This design was run with modified .lib files in place of the original ASAP7 PDK's. Gate delays, capacitances and power were changed (see the excerpt below), so these are not the results of the original ASAP7. The PDK's .lef, .gds and wire RC files are unchanged.

$ cat config.mk
export PLATFORM = asap7
export DESIGN_NAME = slow_clk_monitor
export DESIGN_NICKNAME = d
export VERILOG_FILES = /design/src/rtl/clk_mon_pkg.sv /design/src/rtl/sync_edge_det.sv /design/src/rtl/slow_clk_monitor.sv
export SDC_FILE = /design/constraint.sdc
export NUM_CORES = 1
export LEC_CHECK = 0
export ABC_AREA = 1
export BC_NLDM_LIB_FILES = /design/modified/asap7sc7p5t_AO_RVT_FF_nldm_211120.lib /design/modified/asap7sc7p5t_INVBUF_RVT_FF_nldm_220122.lib /design/modified/asap7sc7p5t_OA_RVT_FF_nldm_211120.lib /design/modified/asap7sc7p5t_SIMPLE_RVT_FF_nldm_211120.lib /design/modified/asap7sc7p5t_SEQ_RVT_FF_nldm_220123.lib
export BUFFER_PORTS_ARGS = -buffer_cell BUFx4_ASAP7_75t_R
export CAP_MARGIN = 20
export CORE_ASPECT_RATIO = 0.75
export CORE_UTILIZATION = 61
export CORNER = BC
export DETAILED_ROUTE_END_ITERATION = 6
export PLACE_DENSITY_LB_ADDON = 0.08
export SLEW_MARGIN = 10
export SYNTH_ARGS = -nofsm -noshare
export SYNTH_HDL_FRONTEND = slang
export SYNTH_SLANG_ARGS = --single-unit
$ cat constraint.sdc
# times in ps, capacitances in fF
create_clock -name clk_50m -period 350 [get_ports clk_50m]
set_input_delay 70 -clock clk_50m [delete_from_list [all_inputs] [get_ports clk_50m]]
set_output_delay 70 -clock clk_50m [all_outputs]
set_load 2 [all_outputs]
$ cat src/rtl/clk_mon_pkg.sv
// Shared definitions for the slow-clock divider/monitor pair: counter width,
// nominal half-period and monitor state encoding.
package clk_mon_pkg;

    localparam int CNT_W            = 29;
    localparam int NOMINAL_HALF_DEF = 6_800_000;

    localparam logic [CNT_W-1:0] CNT_MAX = '1;

    typedef enum logic [1:0] {
        IDLE    = 2'd0,
        ACQUIRE = 2'd1,
        LOCKED  = 2'd2,
        LOST    = 2'd3
    } state_t;

endpackage

$ cat src/rtl/sync_edge_det.sv
// Two-flop synchroniser for the asynchronous slow clock, plus a history flop
// so edges are detected one cycle after the level is considered stable.
module sync_edge_det (
    input  logic clk_50m,
    input  logic rst_n,
    input  logic i_async,
    output logic o_edge,
    output logic o_rise
);

    logic r_sync1;
    logic r_sync2;
    logic r_hist;

    always_ff @(posedge clk_50m) begin
        if (!rst_n) begin
            r_sync1 <= 1'b0;
            r_sync2 <= 1'b0;
            r_hist  <= 1'b0;
        end else begin
            r_sync1 <= i_async;
            r_sync2 <= r_sync1;
            r_hist  <= r_sync2;
        end
    end

    assign o_edge = r_sync2 ^ r_hist;
    assign o_rise = r_sync2 & ~r_hist;

endmodule

$ cat src/rtl/slow_clk_monitor.sv
// Slow-clock receiver: edge enables, half-period measurement and lock qualification.
// Define CLK_MON_WATCHDOG_EN to enable the stall timeout into LOST.
//
//   state   | meaning
//   IDLE    | after reset, waiting for the first edge (not judged)
//   ACQUIRE | counting consecutive in-window half-periods
//   LOCKED  | LOCK_COUNT good half-periods seen in a row
//   LOST    | input stalled; next edge restarts acquisition unjudged
module slow_clk_monitor
    import clk_mon_pkg::*;
#(
    parameter int NOMINAL_HALF = NOMINAL_HALF_DEF,
    parameter int TOL_CYCLES   = 68000,
    parameter int LOCK_COUNT   = 4
) (
    input  logic             clk_50m,
    input  logic             rst_n,
    input  logic             clk_slow_in,
    output logic             tick,
    output logic             half_tick,
    output logic [CNT_W-1:0] half_period,
    output logic             locked,
    output logic             lost,
    output logic             period_err
);

    localparam int GOOD_W = $clog2(LOCK_COUNT + 1);

    // Window bounds precomputed so the in-window test is two unsigned compares.
    localparam logic [CNT_W-1:0] LO_BOUND =
        (TOL_CYCLES >= NOMINAL_HALF) ? '0 : CNT_W'(NOMINAL_HALF - TOL_CYCLES);
    localparam logic [CNT_W-1:0] HI_BOUND    = CNT_W'(NOMINAL_HALF + TOL_CYCLES);
    localparam logic [GOOD_W-1:0] GOOD_LAST  = GOOD_W'(LOCK_COUNT - 1);

    logic              w_edge;
    logic              w_rise;
    logic [CNT_W-1:0]  w_meas;
    logic              w_in_win;
    logic              w_timeout;

    logic [CNT_W-1:0]  r_cnt;
    logic [GOOD_W-1:0] r_good;
    state_t            r_state;

    sync_edge_det u_sync (
        .clk_50m (clk_50m),
        .rst_n   (rst_n),
        .i_async (clk_slow_in),
        .o_edge  (w_edge),
        .o_rise  (w_rise)
    );

    assign w_meas   = (r_cnt == CNT_MAX) ? CNT_MAX : r_cnt + 1'b1;
    assign w_in_win = (w_meas >= LO_BOUND) && (w_meas <= HI_BOUND);

`ifdef CLK_MON_WATCHDOG_EN
    localparam logic [CNT_W-1:0] TIMEOUT = CNT_W'(2 * NOMINAL_HALF);
    assign w_timeout = (r_cnt >= TIMEOUT) && ((r_state == ACQUIRE) || (r_state == LOCKED));
`else
    assign w_timeout = 1'b0;
`endif

    always_ff @(posedge clk_50m) begin
        if (!rst_n) begin
            r_cnt       <= '0;
            r_good      <= '0;
            r_state     <= IDLE;
            half_period <= '0;
            tick        <= 1'b0;
            half_tick   <= 1'b0;
            locked      <= 1'b0;
            lost        <= 1'b0;
            period_err  <= 1'b0;
        end else begin
            tick       <= w_rise;
            half_tick  <= w_edge;
            period_err <= 1'b0;
            if (w_edge) begin
                // An edge always wins over a coincident timeout.
                half_period <= w_meas;
                r_cnt       <= '0;
                case (r_state)
                    IDLE, LOST: begin
                        r_state <= ACQUIRE;
                        r_good  <= '0;
                        locked  <= 1'b0;
                        lost    <= 1'b0;
                    end
                    ACQUIRE: begin
                        if (w_in_win) begin
                            r_good <= r_good + 1'b1;
                            if (r_good == GOOD_LAST) begin
                                r_state <= LOCKED;
                                locked  <= 1'b1;
                            end
                        end else begin
                            r_good <= '0;
                        end
                    end
                    LOCKED: begin
                        if (!w_in_win) begin
                            period_err <= 1'b1;
                            r_good     <= '0;
                            r_state    <= ACQUIRE;
                            locked     <= 1'b0;
                        end
                    end
                    default: r_state <= IDLE;
                endcase
            end else begin
                if (r_cnt != CNT_MAX)
                    r_cnt <= r_cnt + 1'b1;
                if (w_timeout) begin
                    r_state <= LOST;
                    r_good  <= '0;
                    locked  <= 1'b0;
                    lost    <= 1'b1;
                end
            end
        end
    end

endmodule

$ cat asap7_excerpts/config.mk
# Excerpt of asap7/config.mk
# The design's config.mk overrides what is set with ?=.
export DONT_USE_CELLS          = *x1p*_ASAP7* *xp*_ASAP7*
export DONT_USE_CELLS          += SDF* ICG*
export PLACE_DENSITY ?= 0.60
export MIN_ROUTING_LAYER       ?= M2
export MIN_CLK_ROUTING_LAYER   ?= M4
export MAX_ROUTING_LAYER       ?= M7
$ cat asap7_excerpts/tech.lef
# Excerpt of asap7/lef/asap7_tech_1x_201209.lef
LAYER M1
  TYPE ROUTING ;
  DIRECTION VERTICAL ;
  PITCH 0.036 ;
  WIDTH 0.018 ;
END M1
LAYER M2
  TYPE ROUTING ;
  DIRECTION HORIZONTAL ;
  WIDTH 0.018 ;
  PITCH 0.045 0.036 ;
END M2
LAYER M3
  TYPE ROUTING ;
  DIRECTION VERTICAL ;
  PITCH 0.036 ;
  WIDTH 0.018 ;
END M3
LAYER M4
  TYPE ROUTING ;
  DIRECTION HORIZONTAL ;
  PITCH 0.048 ;
  WIDTH 0.024 ;
END M4
LAYER M5
  TYPE ROUTING ;
  DIRECTION VERTICAL ;
  PITCH 0.048 ;
  WIDTH 0.024 ;
END M5
LAYER M6
  TYPE ROUTING ;
  DIRECTION HORIZONTAL ;
  PITCH 0.064 ;
  WIDTH 0.032 ;
END M6
LAYER M7
  TYPE ROUTING ;
  DIRECTION VERTICAL ;
  PITCH 0.064 ;
  WIDTH 0.032 ;
  TYPE ROUTING ;
  DIRECTION VERTICAL ;
END M7
# Excerpt of asap7/lef/asap7sc7p5t_28_R_1x_220121a.lef
SITE asap7sc7p5t
  CLASS CORE ;
  SIZE 0.054 BY 0.270 ;
END asap7sc7p5t
$ cat asap7_excerpts/setRC.tcl
# Excerpt of asap7/setRC.tcl
# Resistance in kohm and capacitance in fF, per um of wire. Final timing uses extracted values instead.
set_layer_rc -layer M2 -resistance 4.62311E-02 -capacitance 1.84542E-01
set_layer_rc -layer M3 -resistance 3.63251E-02 -capacitance 1.53955E-01
set_layer_rc -layer M4 -resistance 2.03083E-02 -capacitance 1.89434E-01
set_layer_rc -layer M5 -resistance 1.93005E-02 -capacitance 1.71593E-01
set_layer_rc -layer M6 -resistance 1.18619E-02 -capacitance 1.76146E-01
set_layer_rc -layer M7 -resistance 1.25311E-02 -capacitance 1.47030E-01
set_wire_rc -signal -resistance 3.23151E-02 -capacitance 1.73323E-01
set_wire_rc -clock -resistance 5.13971E-02 -capacitance 1.44549E-01
$ cat asap7_excerpts/modified/cells.lib
/* modified .lib (not the original values) */
/* An excerpt, not the whole library; the values are the modified ones that the flow read. It holds,
   for a selection of cell families, the type with the most instances after synthesis (run 1). Some
   cells of the worst setup path after layout (run 1) are included. Delay tables are given for some
   arcs of that path, cut to the rows and columns near its slews and loads. The other tables are
   samples, cut to their first index points. Units and nominal conditions, the same in each file,
   are given once. Other cells, attributes and tables are omitted. */
/* /design/modified/asap7sc7p5t_AO_RVT_FF_nldm_211120.lib (modified) */
library (asap7sc7p5t_AO_RVT_FF_nldm_211120) {
  delay_model : table_lookup;
  capacitive_load_unit (1,ff);
  leakage_power_unit : "1pW";
  time_unit : "1ps";
  voltage_unit : "1V";
  nom_voltage : 0.77;
  lu_table_template (delay_template_7x7_x1) {
    variable_1 : input_net_transition;
    variable_2 : total_output_net_capacitance;
  }
  power_lut_template (power_template_7x7_x1) {
    variable_1 : input_transition_time;
    variable_2 : total_output_net_capacitance;
  }
  cell (AO22x1_ASAP7_75t_R) {
    area : 0.13122;
    leakage_power () {
      value : 46.7204;
    }
    pin (Y) {
      direction : output;
      function : "(A1 * A2) + (B1 * B2)";
      internal_power () {
        related_pin : "B2";
        when : "(!A1 * !A2 * B1)";
        rise_power (power_template_7x7_x1) {
          index_1 ("5, 10, 20");
          index_2 ("0.72, 1.44");
          values ( \
            "0.0693855, 0.0722226", \
            "0.0670312, 0.0697029", \
            "0.0649457, 0.0667323" \
          );
        }
      }
    }
    pin (A1) {
      direction : input;
      capacitance : 0.435877;
    }
    pin (A2) {
      direction : input;
      capacitance : 0.473648;
    }
    pin (B1) {
      direction : input;
      capacitance : 0.46146;
    }
    pin (B2) {
      direction : input;
      capacitance : 0.489435;
    }
  }
  cell (AOI21x1_ASAP7_75t_R) {
    area : 0.11664;
    pin (Y) {
      direction : output;
      function : "(!A1 * !B) + (!A2 * !B)";
      timing () {
        related_pin : "A2";
        timing_sense : negative_unate;
        timing_type : combinational;
        cell_fall (delay_template_7x7_x1) {
          index_1 ("5, 10");
          index_2 ("0.72, 1.44");
          values ( \
            "5.07633, 6.33177", \
            "5.82047, 7.15054" \
          );
        }
      }
    }
    pin (A1) {
      direction : input;
      capacitance : 1.30178;
    }
    pin (A2) {
      direction : input;
      capacitance : 1.14426;
    }
    pin (B) {
      direction : input;
      capacitance : 1.3037;
    }
  }
}
/* /design/modified/asap7sc7p5t_INVBUF_RVT_FF_nldm_220122.lib (modified) */
library (asap7sc7p5t_INVBUF_RVT_FF_nldm_211120) {
  lu_table_template (delay_template_7x7_x1) {
    variable_1 : input_net_transition;
    variable_2 : total_output_net_capacitance;
  }
  cell (BUFx2_ASAP7_75t_R) {
    area : 0.0729;
    leakage_power () {
      value : 39.1404;
    }
    pin (Y) {
      direction : output;
      function : "A";
      timing () {
        related_pin : "A";
        timing_sense : positive_unate;
        timing_type : combinational;
        cell_rise (delay_template_7x7_x1) {
          index_1 ("5, 10");
          index_2 ("1.44, 2.88");
          values ( \
            "7.82813, 9.23894", \
            "8.76875, 10.176" \
          );
        }
      }
    }
    pin (A) {
      direction : input;
      capacitance : 0.761695;
    }
  }
  cell (INVx1_ASAP7_75t_R) {
    area : 0.04374;
    leakage_power () {
      value : 15.9819;
    }
    pin (Y) {
      direction : output;
      function : "!A";
      timing () {
        related_pin : "A";
        timing_sense : negative_unate;
        timing_type : combinational;
        cell_rise (delay_template_7x7_x1) {
          index_1 ("5, 10, 20");
          index_2 ("2.88, 5.76, 11.52");
          values ( \
            "8.53211, 14.4291, 26.2166", \
            "9.8188, 15.7465, 27.5102", \
            "12.538, 18.4688, 30.1951" \
          );
        }
      }
    }
    pin (A) {
      direction : input;
      capacitance : 0.827296;
    }
  }
}
/* /design/modified/asap7sc7p5t_OA_RVT_FF_nldm_211120.lib (modified) */
library (asap7sc7p5t_OA_RVT_FF_nldm_211120) {
  lu_table_template (delay_template_7x7_x1) {
    variable_1 : input_net_transition;
    variable_2 : total_output_net_capacitance;
  }
  cell (OAI21x1_ASAP7_75t_R) {
    area : 0.11664;
    leakage_power () {
      value : 39.3771;
    }
    pin (Y) {
      direction : output;
      function : "(!A1 * !A2) + (!B)";
      timing () {
        related_pin : "A1";
        timing_sense : negative_unate;
        timing_type : combinational;
        cell_rise (delay_template_7x7_x1) {
          index_1 ("5, 10");
          index_2 ("0.72, 1.44, 2.88");
          values ( \
            "7.47162, 9.34924, 12.9821", \
            "8.94693, 10.7951, 14.439" \
          );
        }
      }
    }
    pin (A1) {
      direction : input;
      capacitance : 1.30117;
    }
    pin (A2) {
      direction : input;
      capacitance : 1.13287;
    }
    pin (B) {
      direction : input;
      capacitance : 1.44783;
    }
  }
}
/* /design/modified/asap7sc7p5t_SIMPLE_RVT_FF_nldm_211120.lib (modified) */
library (asap7sc7p5t_SIMPLE_RVT_FF_nldm_250407) {
  lu_table_template (delay_template_7x7) {
    variable_1 : input_net_transition;
    variable_2 : total_output_net_capacitance;
  }
  power_lut_template (power_template_7x7) {
    variable_1 : input_transition_time;
    variable_2 : total_output_net_capacitance;
  }
  cell (AND2x2_ASAP7_75t_R) {
    area : 0.08748;
    cell_leakage_power : 68.5421;
    leakage_power () {
      value : 68.5421;
    }
    pin (Y) {
      direction : output;
      function : "(A * B)";
    }
    pin (A) {
      direction : input;
      capacitance : 0.814359;
    }
    pin (B) {
      direction : input;
      capacitance : 0.830896;
    }
  }
  cell (AND2x4_ASAP7_75t_R) {
    area : 0.1458;
    pin (Y) {
      direction : output;
      function : "(A * B)";
      timing () {
        related_pin : "A";
        timing_sense : positive_unate;
        timing_type : combinational;
        cell_fall (delay_template_7x7) {
          index_1 ("10, 20, 40");
          index_2 ("2.88, 5.76");
          values ( \
            "9.74194, 11.1032", \
            "11.757, 13.1171", \
            "14.8749, 16.2974" \
          );
        }
      }
    }
    pin (A) {
      direction : input;
      capacitance : 1.62474;
    }
    pin (B) {
      direction : input;
      capacitance : 1.56571;
    }
  }
  cell (NAND2x1_ASAP7_75t_R) {
    area : 0.08748;
    cell_leakage_power : 35.0509;
    leakage_power () {
      value : 35.0509;
    }
    pin (Y) {
      direction : output;
      function : "(!A) + (!B)";
      internal_power () {
        related_pin : "B";
        rise_power (power_template_7x7) {
          index_1 ("5, 10");
          index_2 ("0.72, 1.44, 2.88");
          values ( \
            "0.134676, 0.147244, 0.158744", \
            "0.122832, 0.133737, 0.14642" \
          );
        }
      }
    }
    pin (A) {
      direction : input;
      capacitance : 1.13293;
    }
    pin (B) {
      direction : input;
      capacitance : 1.13458;
    }
  }
  cell (NAND2x2_ASAP7_75t_R) {
    area : 0.1458;
    pin (Y) {
      direction : output;
      function : "(!A) + (!B)";
      timing () {
        related_pin : "A";
        timing_sense : negative_unate;
        timing_type : combinational;
        cell_rise (delay_template_7x7) {
          index_1 ("10, 20");
          index_2 ("5.76, 11.52");
          values ( \
            "8.88554, 13.3654", \
            "10.8848, 15.3787" \
          );
        }
      }
    }
    pin (A) {
      direction : input;
      capacitance : 2.20404;
    }
    pin (B) {
      direction : input;
      capacitance : 2.33285;
    }
  }
  cell (NOR2x1_ASAP7_75t_R) {
    area : 0.08748;
    cell_leakage_power : 36.6983;
    leakage_power () {
      value : 36.6983;
    }
    pin (Y) {
      direction : output;
      function : "(!A * !B)";
    }
    pin (A) {
      direction : input;
      capacitance : 1.65595;
    }
    pin (B) {
      direction : input;
      capacitance : 1.67837;
    }
  }
  cell (NOR2x2_ASAP7_75t_R) {
    area : 0.1458;
    pin (Y) {
      direction : output;
      function : "(!A * !B)";
      timing () {
        related_pin : "A";
        timing_sense : negative_unate;
        timing_type : combinational;
        cell_fall (delay_template_7x7) {
          index_1 ("20, 40");
          index_2 ("5.76, 11.52, 23.04, 46.08");
          values ( \
            "10.9771, 15.4346, 24.211, 41.6926", \
            "14.1877, 19.4939, 28.4159, 45.8869" \
          );
        }
      }
    }
    pin (A) {
      direction : input;
      capacitance : 3.20463;
    }
    pin (B) {
      direction : input;
      capacitance : 3.3844;
    }
  }
  cell (OR2x2_ASAP7_75t_R) {
    area : 0.08748;
    cell_leakage_power : 55.5355;
    leakage_power () {
      value : 55.5355;
    }
    pin (Y) {
      direction : output;
      function : "(A) + (B)";
      timing () {
        related_pin : "A";
        timing_sense : positive_unate;
        timing_type : combinational;
        cell_rise (delay_template_7x7) {
          index_1 ("5, 10");
          index_2 ("1.44, 2.88, 5.76");
          values ( \
            "12.7125, 14.8087, 18.5041", \
            "14.1015, 16.1923, 19.8945" \
          );
        }
      }
    }
    pin (A) {
      direction : input;
      capacitance : 0.562637;
    }
    pin (B) {
      direction : input;
      capacitance : 0.560601;
    }
  }
  cell (TIELOx1_ASAP7_75t_R) {
    area : 0.04374;
    cell_leakage_power : 0.726705;
    leakage_power () {
      value : 0.726705;
    }
    pin (L) {
      direction : output;
      function : "0";
    }
  }
  cell (XOR2x2_ASAP7_75t_R) {
    area : 0.16038;
    cell_leakage_power : 64.6652;
    leakage_power () {
      value : 64.6652;
    }
    pin (Y) {
      direction : output;
      function : "(A * !B) + (!A * B)";
      timing () {
        related_pin : "A";
        timing_sense : non_unate;
        timing_type : combinational;
        cell_rise (delay_template_7x7) {
          index_1 ("5, 10, 20");
          index_2 ("1.44, 2.88");
          values ( \
            "12.909, 14.3537", \
            "13.729, 15.176", \
            "15.1551, 16.6033" \
          );
        }
      }
    }
    pin (A) {
      direction : input;
      capacitance : 1.42403;
    }
    pin (B) {
      direction : input;
      capacitance : 1.54689;
    }
  }
}
/* /design/modified/asap7sc7p5t_SEQ_RVT_FF_nldm_220123.lib (modified) */
library (asap7sc7p5t_SEQ_RVT_FF_nldm_220123) {
  lu_table_template (delay_template_7x7) {
    variable_1 : input_net_transition;
    variable_2 : total_output_net_capacitance;
  }
  power_lut_template (passive_power_template_7x1) {
    variable_1 : input_transition_time;
  }
  cell (DFFHQNx1_ASAP7_75t_R) {
    area : 0.2916;
    leakage_power () {
      value : 79.8699;
    }
    pin (QN) {
      direction : output;
      function : "IQN";
      timing () {
        related_pin : "CLK";
        timing_sense : non_unate;
        timing_type : rising_edge;
        cell_rise (delay_template_7x7) {
          index_1 ("10, 20, 40");
          index_2 ("1.44, 2.88, 5.76");
          values ( \
            "38.2331, 43.6315, 52.6772", \
            "40.8128, 46.204, 55.2309", \
            "44.4875, 49.8769, 58.9027" \
          );
        }
      }
    }
    pin (CLK) {
      direction : input;
      capacitance : 0.610752;
      internal_power () {
        when : "(!D * !QN)";
        fall_power (passive_power_template_7x1) {
          index_1 ("5, 10");
          values ( \
            "0.489058, 0.485111" \
          );
        }
      }
    }
    pin (D) {
      direction : input;
      capacitance : 0.726979;
    }
    ff (IQN,IQNN) {
      clocked_on : "CLK";
      next_state : "!D";
    }
  }
}
# results with the modified .lib
After elaboration in Yosys (flattened, before gate mapping)
Index checks and enable logic that the tools add are counted.
{ "totals": {"ram_bits": 0, "ff_bits": 71, "latch_bits": 0, "wordCells": 55, "memories": 0, "romBits": 0} }
{ "classes": {"bitwise": 4, "reduce_logical": 8, "eq_ne": 9, "div_mod_pow": 0, "magnitude_cmp": 2, "n_shift": 0, "n_mul": 0, "n_addsub": 2, "n_mux": 18} }
{ "ops": {"columns": ["cell", "count"], "rows": [
  ["adder 29 x 1 -> 29 bit (second input constant)", 1],
  ["== test 29 bit (second input constant)", 1],
  ["greater-or-equal comparator 29 x 23 -> 1 bit (second input constant)", 1],
  ["less-or-equal comparator 29 x 23 -> 1 bit (second input constant)", 1],
  ["two-way mux 29 bit", 1],
  ["!= test 29 bit (second input constant)", 1],
  ["two-way mux 3 bit", 3],
  ["case mux 3 bit (3 select lines)", 1],
  ["two-way mux 2 bit", 4],
  ["two-way mux 1 bit", 7],
  ["!= test 2 bit (second input constant)", 3],
  ["case mux 2 bit (3 select lines)", 1],
  ["== test 2 bit (second input constant)", 2],
  ["AND reduction 2 bit", 2],
  ["AND reduction 4 bit", 1],
  ["OR reduction 2 bit", 2],
  ["adder 3 x 1 -> 3 bit (second input constant)", 1],
  ["== test 3 x 2 -> 1 bit (second input constant)", 1],
  ["case mux 1 bit (3 select lines)", 1],
  ["AND reduction 3 bit", 1],
  ["== test 2 x 1 -> 1 bit (second input constant)", 1],
  ["zero test 2 bit", 1],
  ["inverter 1 bit", 2],
  ["AND 1 bit", 1],
  ["other kinds (2)", 2]
]} }

Longest topological paths before layout
Gate-level depths: netlist (run 1).
{ "logic_depth": {"word_depth": 7, "ltp_mapped": 19, "mapped_depth_nobuf": 18} }

Modules after synthesis
From an unflattened synthesis (run 1), not the netlist that was laid out.
{ "hier_totals": {"cells_unflattened": 456, "hier_area_um2": 57.474} }
{ "modules_own_cells": {"columns": ["module", "area_each_um2", "instances", "cells_each"], "rows": [
  ["slow_clk_monitor", 55.943, 1, 446],
  ["sync_edge_det", 1.531, 1, 10]
]} }

Worst setup path after synthesis (run 1)
No wires, ideal clock.
{ "synth_timing": {"path_type": "reg-to-reg", "from": "register r_cnt[0]", "to": "register r_state[0]", "stages_incl_launch_ff": 19, "arrival_time_ps": 201.7, "setup_time_ps": 14.6, "setup_slack_ps": 133.8, "path_cell_list": "DFFHQNx1 -> NOR2x2 -> NAND2x2 -> NOR2x2 -> BUFx6f -> NAND2x1 -> XNOR2x2 -> NAND3x1 -> NOR2x1 -> AND2x2 -> NAND3x1 -> NAND2x1 -> NAND2x1 -> NAND2x1 -> NAND3x1 -> NOR2x1 -> NAND2x2 -> NAND3x1 -> INVx2"} }
{ "synth_between": {"elab_chain_len": 6, "elab_cells_between_ends": 9, "cone_classes": "add/sub: 1; order compare: 2; eq/ne: 3; mux: 1; reduce/logical: 2"} }
{ "synth_rtl": {"columns": ["item", "line", "source"], "rows": [
  ["start, declared", "slow_clk_monitor.sv:41", "logic [CNT_W-1:0] r_cnt;"],
  ["start signal, assigned", "slow_clk_monitor.sv:112", "r_cnt <= r_cnt + 1'b1;"],
  ["adder 29 x 1 -> 29 bit or == test 29 bit (tied branches)", "slow_clk_monitor.sv:53", "assign w_meas = (r_cnt == CNT_MAX) ? CNT_MAX : r_cnt + 1'b1;"],
  ["two-way mux 29 bit (*)", "slow_clk_monitor.sv:53", null],
  ["greater-or-equal comparator 29 x 23 -> 1 bit or less-or-equal comparator 29 x 23 -> 1 bit (tied branches)", "slow_clk_monitor.sv:54", "assign w_in_win = (w_meas >= LO_BOUND) && (w_meas <= HI_BOUND);"],
  ["logical AND 1 bit (*)", "slow_clk_monitor.sv:54", null],
  ["!= test 2 bit (no line)", null, null],
  ["AND reduction 4 bit (no line) (*)", null, null],
  ["end signal, assigned", "slow_clk_monitor.sv:67", "r_state <= IDLE;"],
  ["end signal, assigned", "slow_clk_monitor.sv:84", "r_state <= ACQUIRE;"],
  ["end signal, assigned", "slow_clk_monitor.sv:93", "r_state <= LOCKED;"],
  ["end, declared", "slow_clk_monitor.sv:43", "state_t r_state;"]
]} }
Every way passes the cells marked *; elsewhere a longest branch is shown, timed or not.
A chain may end at the register's enable or synchronous reset.

Worst setup path after layout (run 1)
Ends and elaborated chain as after synthesis.

The excerpt's cells in the synthesized netlist (run 1)
{ "synth_cell_usage": {"columns": ["cell_type", "count", "area_um2"], "rows": [
  ["INVx1", 70, 3.062],
  ["DFFHQNx1", 69, 20.120],
  ["NAND2x1", 68, 5.949],
  ["AND2x2", 40, 3.499],
  ["NOR2x1", 37, 3.237],
  ["AO22x1", 29, 3.805],
  ["XOR2x2", 15, 2.406],
  ["BUFx2", 11, 0.802],
  ["NAND2x2", 9, 1.312],
  ["AOI21x1", 8, 0.933],
  ["NOR2x2", 4, 0.583],
  ["OR2x2", 2, 0.175],
  ["AND2x4", 1, 0.146],
  ["OAI21x1", 1, 0.117],
  ["TIELOx1", 1, 0.044],
  ["other types (14)", 69, 9.579],
  ["total", 434, 55.768]
]} }

Cell delays on the worst setup path of the routed design (run 1)
Extracted parasitics: loads include the wires, and delays are computed at the effective capacitance, not at the whole load.
{ "layout_path_start": {"path_type": "reg-to-reg", "launch_clk_at_ps": 29.8} }
{ "layout_path_arcs": {"columns": ["cell_type", "arc", "edges", "wire_delay_in_ps", "in_slew_ps", "output_load_fF", "arc_delay_ps"], "rows": [
  ["DFFHQNx1", "CLK -> QN", "rise -> rise", 0.0, 11.8, 4.87, 50.2],
  ["NOR2x2", "A -> Y", "rise -> fall", 0.3, 38.1, 6.94, 14.7],
  ["NAND2x2", "A -> Y", "fall -> rise", 0.4, 18.4, 9.82, 13.1],
  ["NOR2x2", "A -> Y", "rise -> fall", 1.6, 22.2, 17.71, 19.4],
  ["AND2x4", "A -> Y", "fall -> fall", 2.2, 35.5, 3.24, 14.3],
  ["NAND3x2", "A -> Y", "fall -> rise", 0.3, 5.3, 46.15, 35.7],
  ["NAND3x1", "A -> Y", "rise -> fall", 5.5, 96.0, 2.59, 11.6],
  ["INVx1", "A -> Y", "fall -> rise", 0.1, 18.2, 3.99, 14.2],
  ["NAND2x2", "B -> Y", "rise -> fall", 0.3, 21.7, 4.69, 7.2],
  ["NAND2x1", "B -> Y", "fall -> rise", 0.4, 10.5, 1.24, 5.4],
  ["AOI21x1", "A2 -> Y", "rise -> fall", 0.1, 7.4, 1.22, 6.3],
  ["NAND2x1", "B -> Y", "fall -> rise", 0.1, 8.9, 1.23, 5.2],
  ["NAND2x1", "B -> Y", "rise -> fall", 0.1, 7.2, 1.25, 3.9],
  ["NAND2x1", "B -> Y", "fall -> rise", 0.1, 5.1, 4.33, 9.2],
  ["NAND3x1", "B -> Y", "rise -> fall", 0.3, 19.4, 3.69, 8.7],
  ["NAND2x2", "B -> Y", "fall -> rise", 0.6, 13.3, 8.78, 10.8],
  ["NAND2x1", "B -> Y", "rise -> fall", 0.8, 19.4, 1.54, 5.8],
  ["NAND3x1", "C -> Y", "fall -> rise", 0.2, 7.9, 1.66, 8.4],
  ["INVx2", "A -> Y", "rise -> fall", 0.1, 11.3, 0.75, 3.7]
]} }
{ "layout_capture": {"arrival_time_ps": 291.1, "required_time_ps": 373.8, "setup_slack_ps": 82.7} }

# results with the modified .lib
==> results of run 1 <==
==> cell usage in the layout (no fill, tap or decap) <==
master and n:
AND3x1 6, BUFx12 1, XOR2x2 15, INVx4 1
TIELOx1 1, NAND2x2 9, BUFx24 2, INVx3 2
XNOR2x1 1, NAND3x1 28, AO21x1 6, AND2x4 1
AO22x1 29, BUFx8 1, NOR2x2 4, AND3x2 1
NAND2x1 68, BUFx2 1, NOR3x1 3, INVx2 3
DFFHQNx1 69, NOR2x1 37, AND4x1 5, OAI21x1 1
XNOR2x2 9, NAND3x2 1, BUFx4 44, INVx1 70
AOI21x1 8, AND2x2 40, OR2x2 2
==> metrics by stage <==
step	utilization (%)	area (um2)	hold slack, ps	total power [mW]
after detailed placement	67.0	59.5	32.7	0.237
final	69.8	61.9	32.9	0.456
after global placement	67.0	59.5	32.2	0.237
after floorplan	-	55.8	31.8	0.235
after CTS	69.8	61.9	33.1	0.459
after global routing	69.8	61.9	33.7	0.468
==> critical path: cells and delay by family (launching register included) <==
family,cells,cell delay [ps]
AO/OA/AOI/OAI,1,6
buffers and inverters,2,18
flip-flops,1,50
AND/OR/NAND/NOR,15,173
==> state kept, by name, indices dropped and copies added (netlist names) <==
register and count:
r_state 1, r_good 3, locked 1, tick 1, r_cnt 29, u_sync.r_hist 1
half_tick 1, period_err 1, half_period 29, u_sync.r_sync2 1, u_sync.r_sync1 1
==> cell families (layout without fill, tap and decap cells) <==
family,count (synthesis),count (layout)
simple gates,205,205
buf+inv,90,125
flops,69,69
compound gates,44,44
xor+xnor,25,25
other cells,1,1
==> power by group through the flow <==
stage          Sequential, mW  Combinational (mW)  Clock (mW)
4_1_cts                 0.207              0.0243       0.228
5_1_grt                 0.207              0.0255       0.236
3_3_place_gp            0.213              0.0239           0
6_report                0.207              0.0241       0.225
2_1_floorplan           0.213              0.0223           0
3_5_place_dp            0.213              0.0242           0
==> path summary, 6_finish.rpt <==
path | end | slack, ps | cells after the start
min | u_sync.r_sync2 | 33 | 1
max | r_state[0] | 83 | 18
min reg2reg | u_sync.r_sync2 | 33 | 1
max reg2reg | r_state[0] | 83 | 18
==> cell type report <==
class	instances	area, um2
tap	60	1.75
fill	477	26.9
clock buffer	14	2.27
timing repair buffer	35	3.57
sequential	69	20.1
clock inverter	2	0.160
multi-input combinational	274	30.7
tie	1	0.0437
inverter	74	3.31
==> per-layer routing <==
metal	wire (um)	share of wire, %	global-route usage (%)
M4	63	7.5	3.83
M3	391	47	15.1
M7	0	0	0
M5	19	2.3	2.24
M2	366	44	18.7
M6	0	0	0
==> out/qor.csv, run 1 <==
metric,value,unit
crit path kind,reg -> reg,
Skew-Pair Late Insertion Delay,31,ps
Die H,10.3,um
Layout area overhead,11.1,%
drt first pass iters,4,
Commonest cells post-synth,"INVx1, DFFHQNx1, NAND2x1, AND2x2, NOR2x1",
Initial Util,62.8,%
origin of the critical flop-to-flop path,r_cnt[0],
VDD IR max,0.00430,V
Worst setup EP type,flip-flop,
CORE AREA,88.8,um2
synthesized area,55.8,um2
CP max stage cell,DFFHQNx1,
maxcap violations,0,
CTS tree,built,
ANT cells,0,
WL/cell,1.59,um
CP cell instances,NOR2x2 -> NAND2x2 -> NOR2x2 -> AND2x4 -> NAND3x2 -> NAND3x1 -> INVx1 -> NAND2x2 -> NAND2x1 -> AOI21x1 -> NAND2x1 -> NAND2x1 -> NAND2x1 -> NAND3x1 -> NAND2x2 -> NAND2x1 -> NAND3x1 -> INVx2,
Syn Nets,437,
pre-CTS setup slack,84.2,ps
adder-cell area share of the yosys netlist,0,%
Vias/cell,6.19,
post-layout minimum cycle time,267,ps
Synth Register Bits,69,
PD cells,7360,nW/um2
fin cells,529,
final hold vios,0,
DP HPWL,632,um
vias in the first global route,3191,
Pins Over Slew Limit,0,
Placer Congestion,0.549,
Int Power,0.303,mW
Final Setup Violations,0,
first-iteration detailed-routing DRC count,61,
Root Buffer,BUFx4,
post-synth cell types,29,
Most common cell on crit path,NAND2x1,
WP data required,374,ps
post-CTS resize count,0,
aggregate negative setup slack,0,ps
Yosys warning count,1,
Synth top area share,36.1,%
Clk pwr share,49.4,%
"Avg Cell Area, Syn",0.129,um2
CTS Sinks,69,
"Remaining Overflow, GRT",0,
FP Rows,30,
DRT antenna net count,0,
Inserted Clock Buffers,9,
CP peak stage delay,50,ps
outcome,"finished, final reports clean",
Clock transition at path regs,12,ps
crit share post-route,76.4,%
Cells after Synth,434,
clk_skew,2.88,ps
DP Cell Count,513,
share of post-route cells with drive strength above 1,29.2,%
largest family of logic cells by synthesized area,simple AND/OR/NAND/NOR gates,
DR vias,3276,
relative slew slack,64.2,%
Sw Pwr,0.153,mW
RSZ-0062 raised after global routing,no,
Peak Freq,3740,MHz
Max clock buf depth,2,
main area contributors after synthesis,"DFFHQNx1, NAND2x1, NAND3x1, AO22x1, AND2x2",
IO Pins,37,
port bufs,35,
ys flop type,DFFHQNx1,
Worst setup SP type,flip-flop,
Lkg Pwr,21.1,nW
Sw Ratio,33.5,%
origin of the worst setup path,r_cnt[0],
largest net degree at the start of global routing,59,
"Seq/Total Area, Yosys",36.1,%
maximum fanout along the worst path,31,
die area,134,um2
complex-gate fraction of the synthesized area,9.65,%
Hold Path Class,reg -> reg,
Flop pwr share,45.3,%
hold_buf cts,0,
post-synthesis simple-gate area fraction,38.2,%
cell accounting for the most synthesized area,DFFHQNx1,
most numerous cell in the Yosys netlist,INVx1,
worst min-delay path startpoint,u_sync.r_sync1,
DRC,0,
CTS H-tree lvls,3,
final wirelength,840,um
Final nets,467,
setup bufs post-CTS,0,
Die Wd,13.0,um
ys async rst share,0,%
XOR/XNOR Fraction of Synth Area,7.22,%
combinational share of power,5.3,%
Slew @ Worst Pin,114,ps
crit path DAT,291,ps
first-pass GRT wire length,1400,um
gr usage total,8.12,%
final setup margin,82.7,ps
(Power assumes the default switching activity.)
==> run 2: changes to the inputs <==
--- a/config.mk
+++ b/config.mk
@@ -10,7 +10,7 @@
 export BUFFER_PORTS_ARGS = -buffer_cell BUFx4_ASAP7_75t_R
 export CAP_MARGIN = 20
 export CORE_ASPECT_RATIO = 0.75
-export CORE_UTILIZATION = 61
+export CORE_UTILIZATION = 54
 export CORNER = BC
 export DETAILED_ROUTE_END_ITERATION = 6
 export PLACE_DENSITY_LB_ADDON = 0.08
==> constraint.sdc (replaced) <==
# times in ps, capacitances in fF
create_clock -name clk_50m -period 220 [get_ports clk_50m]
set_input_delay 44 -clock clk_50m [delete_from_list [all_inputs] [get_ports clk_50m]]
set_output_delay 44 -clock clk_50m [all_outputs]
set_load 2 [all_outputs]
# results with the modified .lib
==> out/qor.csv, run 2 (synthesis gave the netlist of run 1 again) <==
metric,value,unit,change
final hold vios,0,,unchanged
Worst setup EP type,flip-flop,,
origin of the critical flop-to-flop path,r_cnt[8],,
Worst setup SP type,flip-flop,,
post-layout minimum cycle time,214,ps,-53.8 ps
"Non-Filler Cell Area, Final",65.1,um2,+5.2%
VDD IR max,0.00376,V,-13%
CP peak stage delay,49,ps,about the same
WP data required,243,ps,-131 ps
Layout area overhead,16.8,%,
Lkg Pwr,23.4,nW,+11%
Inserted Clock Buffers,9,,unchanged
Root Buffer,BUFx4,,
Final nets,503,,+7.7%
ANT cells,0,,unchanged
CTS tree,built,,
Clk pwr share,47.4,%,-2.0 points
share of post-route cells with drive strength above 1,34.9,%,+5.6 points
PD cells,10800,nW/um2,+46%
CTS H-tree lvls,3,,unchanged
multi-input logic area,30.8,um2,+0.19%
DP HPWL,680,um,+7.7%
gr usage total,7.74,%,-0.38 points
Top Registers,"half_period x29, r_cnt x29, r_good x3",,
Register-to-Register Path Depth,19,,+1
Slew @ Worst Pin,91.3,ps,-23.1 ps
crit path DAT,236,ps,-55 ps
placed cell area,62.3,um2,+4.8%
drt first pass iters,2,,-2
Initial Util,55.3,%,-7.5 points
worst hold margin,19.9,ps,-13.0 ps
cell family with most CP delay,simple AND/OR/NAND/NOR gates,,
CP cell instances,BUFx3 -> NOR2x1 -> NAND2x1 -> NOR2x1 -> NAND2x1 -> XOR2x2 -> NAND3x1 -> INVx1 -> NAND2x2 -> INVx2 -> NAND2x1 -> NOR2x1 -> NAND3x1 -> NAND2x2 -> NAND3x1 -> NOR2x1 -> NAND2x2 -> NAND3x1 -> INVx2,,
first-iteration detailed-routing DRC count,23,,-62%
storage element area,20.1,um2,about the same
Flop pwr share,46.7,%,+1.4 points
IO Pins,37,,unchanged
Sw Pwr,0.257,mW,+68%
"most common cell after layout, fill and taps aside",INVx1,,
aggregate negative setup slack,0,ps,unchanged
port bufs,35,,unchanged
largest net degree at the start of global routing,39,,-34%
CORE AREA,101,um2,+13%
Placer Congestion,0.548,,-0.13%
Die H,10.8,um,+5.1%
DR vias,3415,,+4.2%
relative slew slack,71.5,%,+7.2 points
Fillers,567,,+19%
CTS Sinks,69,,unchanged
maximum fanout along the worst path,5,,-84%
clk_skew,3.17,ps,+0.285 ps
worst hold stages,2,,+1
Max clock buf depth,2,,unchanged
Hold EP,u_sync.r_sync1,,
most frequent cells in the layout,"INVx1, DFFHQNx1, NAND2x1",,
Design Power,0.701,mW,+54%
Vias/cell,6.00,,-3.1%
Final Core Density,64.6,%,-5.1 points
maxcap violations,0,,unchanged
WL/cell,1.54,um,-3.2%
final wirelength,875,um,+4.2%
DRT antenna net count,0,,unchanged
Worst R2R Setup Slack,6,ps,-76 ps
crit share post-route,97.0,%,+21 points
outcome,"finished, final reports clean",,
crit path kind,reg -> reg,,
worst min-delay path startpoint,clk_slow_in,,
DRC,0,,unchanged
origin of the worst setup path,r_cnt[8],,
Pins Over Slew Limit,0,,unchanged
vias in the first global route,3245,,+1.7%
Skew-Pair Late Insertion Delay,31,ps,about the same
Clock transition at path regs,12,ps,about the same
Int Power,0.444,mW,+46%
FP Rows,32,,+6.7%
combinational share of power,5.9,%,+0.6 points
Die Wd,13.7,um,+5.3%
Peak Freq,4680,MHz,+25%
Critical R2R Capture,r_state[0],,
die area,148,um2,+11%
Final Setup Violations,0,,unchanged
Sw Ratio,36.7,%,+3.2 points
CP max stage cell,DFFHQNx1,,
crit path buf inv count,4,,+2
first-pass GRT wire length,1460,um,+4.2%
Hold Path Class,in -> reg,,
"Remaining Overflow, GRT",0,,unchanged
## run 2: layout make-up
cell class | count | share of cell area (%)
multi-input cells | 274 | 47.2
flip-flops and latches | 69 | 30.9
well taps | 64 | 2.86
repair buffers | 71 | 10.7
clock inverters | 5 | 0.671
tie cells | 1 | 0.0671
clock buffers | 11 | 2.44
inverters | 74 | 5.10
## run 2: power groups by stage
| stage | clock network [mW] | logic, mW | registers [mW] |
|---|---|---|---|
| floorplan | 0 | 0.0354 | 0.338 |
| global placement | 0 | 0.0416 | 0.337 |
| detailed placement | 0 | 0.0418 | 0.337 |
| CTS | 0.337 | 0.0419 | 0.327 |
| global route | 0.350 | 0.0439 | 0.328 |
| finish | 0.332 | 0.0416 | 0.327 |
## run 2: metrics by stage
stage / worst slack [ps] / std cells
6_report: 6.49 / 569
3_5_place_dp: -0.882 / 546
2_1_floorplan: 3.77 / 434
4_1_cts: 3.36 / 562
3_3_place_gp: 2.81 / 546
5_1_grt: -0.153 / 569
## run 2: worst reg2reg max path, stage by stage, from the launching register on
cell and delay (ps):
DFFHQNx1 49, BUFx3 16, NOR2x1 6, NAND2x1 7
NOR2x1 10, NAND2x1 6, XOR2x2 12, NAND3x1 10
INVx1 12, NAND2x2 9, INVx2 5, NAND2x1 5
NOR2x1 7, NAND3x1 9, NAND2x2 6, NAND3x1 12
NOR2x1 10, NAND2x2 7, NAND3x1 5, INVx2 4
## run 2: worst max-delay path by stage
stage	to	slack, ps	depth (start not counted)
after floorplan	r_state[0]	4	18
final	r_state[0]	6	19
after global routing	locked	-0.2	16
after global placement	r_state[0]	3	19
after CTS	r_state[0]	3	19
after detailed placement	r_state[0]	-0.9	19
## run 2: routing by layer
metal	part of all wire (%)	wire length, um	GRT usage, %	vias to the layer above
M1	-	-	-	1464
M3	44	385	14.2	98
M6	0	0	0	0
M4	5.9	52	2.77	29
M7	0	0	0	-
M2	47	411	18.5	1824
M5	2.9	25	2.41	0
## run 2: repair_timing
| item | in CTS | in global routing |
|---|---|---|
| setup buffers | 0 | 7 |
| hold buffers | 0 | 0 |
| gates resized for setup | 0 | 4 |
| setup endpoints to repair | 0 | 5 |
==> run 3: changes to the inputs <==
==> constraint.sdc (replaced) <==
# times in ps, capacitances in fF
create_clock -name clk_50m -period 220 [get_ports clk_50m]
set_input_delay 66 -clock clk_50m [delete_from_list [all_inputs] [get_ports clk_50m]]
set_output_delay 66 -clock clk_50m [all_outputs]
set_load 2 [all_outputs]
# results with the modified .lib
==> out/qor.csv, run 3 (synthesis gave the netlist of run 1 again) <==
metric,value,unit,change
first-iteration detailed-routing DRC count,53,,+130%
post-layout minimum cycle time,215,ps,+1.59 ps
VDD IR max,0.00316,V,-16%
pre-CTS setup slack,0.373,ps,+1.25 ps
DRT antenna net count,0,,unchanged
Top Registers,"half_period x29, r_cnt x29, r_good x3",,
IO Pins,37,,unchanged
Pins Over Slew Limit,0,,unchanged
crit path DAT,235,ps,-2 ps
Die Wd,13.7,um,unchanged
WP data required,240,ps,-3 ps
maxcap violations,0,,unchanged
Inserted Clock Buffers,9,,unchanged
Hold Path Class,reg -> reg,,
gr usage total,8.15,%,+0.41 points
vias in the first global route,3339,,+2.9%
port bufs,35,,unchanged
Peak Freq,4650,MHz,-0.74%
Clock transition at path regs,13,ps,about the same
"Non-Filler Cell Area, Final",65.3,um2,+0.22%
CTS Sinks,69,,unchanged
largest net degree at the start of global routing,26,,-33%
share of post-route cells with drive strength above 1,35.2,%,+0.33 points
Worst setup SP type,flip-flop,,
final wirelength,911,um,+4.1%
CP peak stage delay,49,ps,about the same
Vias/cell,5.97,,-0.53%
Final nets,505,,+0.40%
die area,148,um2,unchanged
DRC,0,,unchanged
most frequent cells in the layout,"INVx1, DFFHQNx1, NAND2x1",,
"most common cell after layout, fill and taps aside",INVx1,,
outcome,"finished, final reports clean",,
Most common cell on crit path,NAND3x1,,
drt first pass iters,4,,+2
final setup margin,4.90,ps,-1.59 ps
Lkg Pwr,23.5,nW,+0.25%
crit share post-route,97.8,%,+0.72 points
Die H,10.8,um,unchanged
Worst setup EP type,flip-flop,,
Slew @ Worst Pin,52.0,ps,-39.3 ps
Max clock buf depth,2,,unchanged
relative slew slack,83.7,%,+12 points
placed cell area,62.6,um2,+0.42%
CP max stage cell,DFFHQNx1,,
Final Setup Violations,0,,unchanged
FP Rows,32,,unchanged
Initial Util,55.3,%,unchanged
final hold vios,0,,unchanged
Layout area overhead,17.1,%,
WL/cell,1.60,um,+3.9%
CORE AREA,101,um2,unchanged
maximum fanout along the worst path,7,,+2
CTS tree,built,,
CTS H-tree lvls,3,,unchanged
Skew-Pair Late Insertion Delay,30,ps,about the same
clk_skew,2.81,ps,-0.361 ps
Root Buffer,BUFx4,,
CP cell instances,NOR2x2 -> NAND2x2 -> NOR2x2 -> BUFx4f -> NAND3x1 -> INVx1 -> NAND2x1 -> XOR2x2 -> NAND3x1 -> NOR3x1 -> NAND3x1 -> NAND2x2 -> NAND3x1 -> AND2x2 -> NAND2x2 -> AOI21x1,,
crit path kind,reg -> reg,,
Placer Congestion,0.539,,-1.6%
PD cells,10500,nW/um2,-2.7%
DR vias,3403,,-0.35%
DP HPWL,713,um,+4.8%
"Remaining Overflow, GRT",0,,unchanged
ANT cells,0,,unchanged
first-pass GRT wire length,1530,um,+4.6%
==> run 3: what timing repair did <==
item | in CTS | in global routing
setup buffers | 0 | 6
setup endpoints to repair | 0 | 5
resized for setup | 0 | 7
hold buffers | 0 | 0
==> run 3: layer usage <==
metal | track usage [%] | routed length [um] | up-vias
M7 | 0 | 0 | -
M6 | 0 | 0 | 0
M5 | 2.53 | 28 | 0
M4 | 3.16 | 60 | 27
M3 | 15.3 | 408 | 105
M2 | 18.8 | 414 | 1803
M1 | - | - | 1468
==> run 3: worst max-delay path: cells and delay by family, from the launching register on <==
family | cells | cell delay [ps]
AO/OA/AOI/OAI | 1 | 7
XOR/XNOR | 1 | 13
buffers and inverters | 2 | 18
flip-flops | 1 | 49
AND/OR/NAND/NOR | 12 | 112
==> run 3: layout make-up <==
cell class                      instances  area, um2
Timing Repair Buffer                   73       7.16
Clock buffer                           11       1.53
Clock inverter                          4      0.335
Sequential cell                        69       20.1
Tie cell                                1     0.0437
Multi-Input combinational cell        274       30.9
Fill cell                             517       35.5
Tap cell                               64       1.87
Inverter                               74       3.32
==> run 3: through the flow <==
stage / hold slack, ps / util [%] / instances / TNS [ps] / power, mW
after floorplan: 31.8 / - / 434 / 0 / 0.374
after global placement: 32.7 / 62.1 / 549 / 0 / 0.380
after detailed placement: 32.5 / 62.1 / 549 / 0 / 0.380
after CTS: 32.9 / 64.0 / 564 / 0 / 0.689
after global routing: 34.3 / 64.8 / 570 / -0.734 / 0.704
final: 32.5 / 64.8 / 570 / 0 / 0.684
==> run 3: worst paths after layout <==
kind	start	to	slack [ps]	cells past startpoint
max	r_cnt[1]	locked	5	16
min	u_sync.r_sync1	u_sync.r_sync2	33	1
max reg2reg	r_cnt[1]	locked	5	16
min reg2reg	u_sync.r_sync1	u_sync.r_sync2	33	1
==> run 3: report_power, final <==
group	internal, mW	total, mW	switching (mW)	leakage [nW]
clock network	0.102	0.314	0.211	0.702
logic	0.0127	0.0426	0.0299	16.7
registers	0.322	0.327	0.00542	6.04
total	0.437	0.684	0.247	23.5
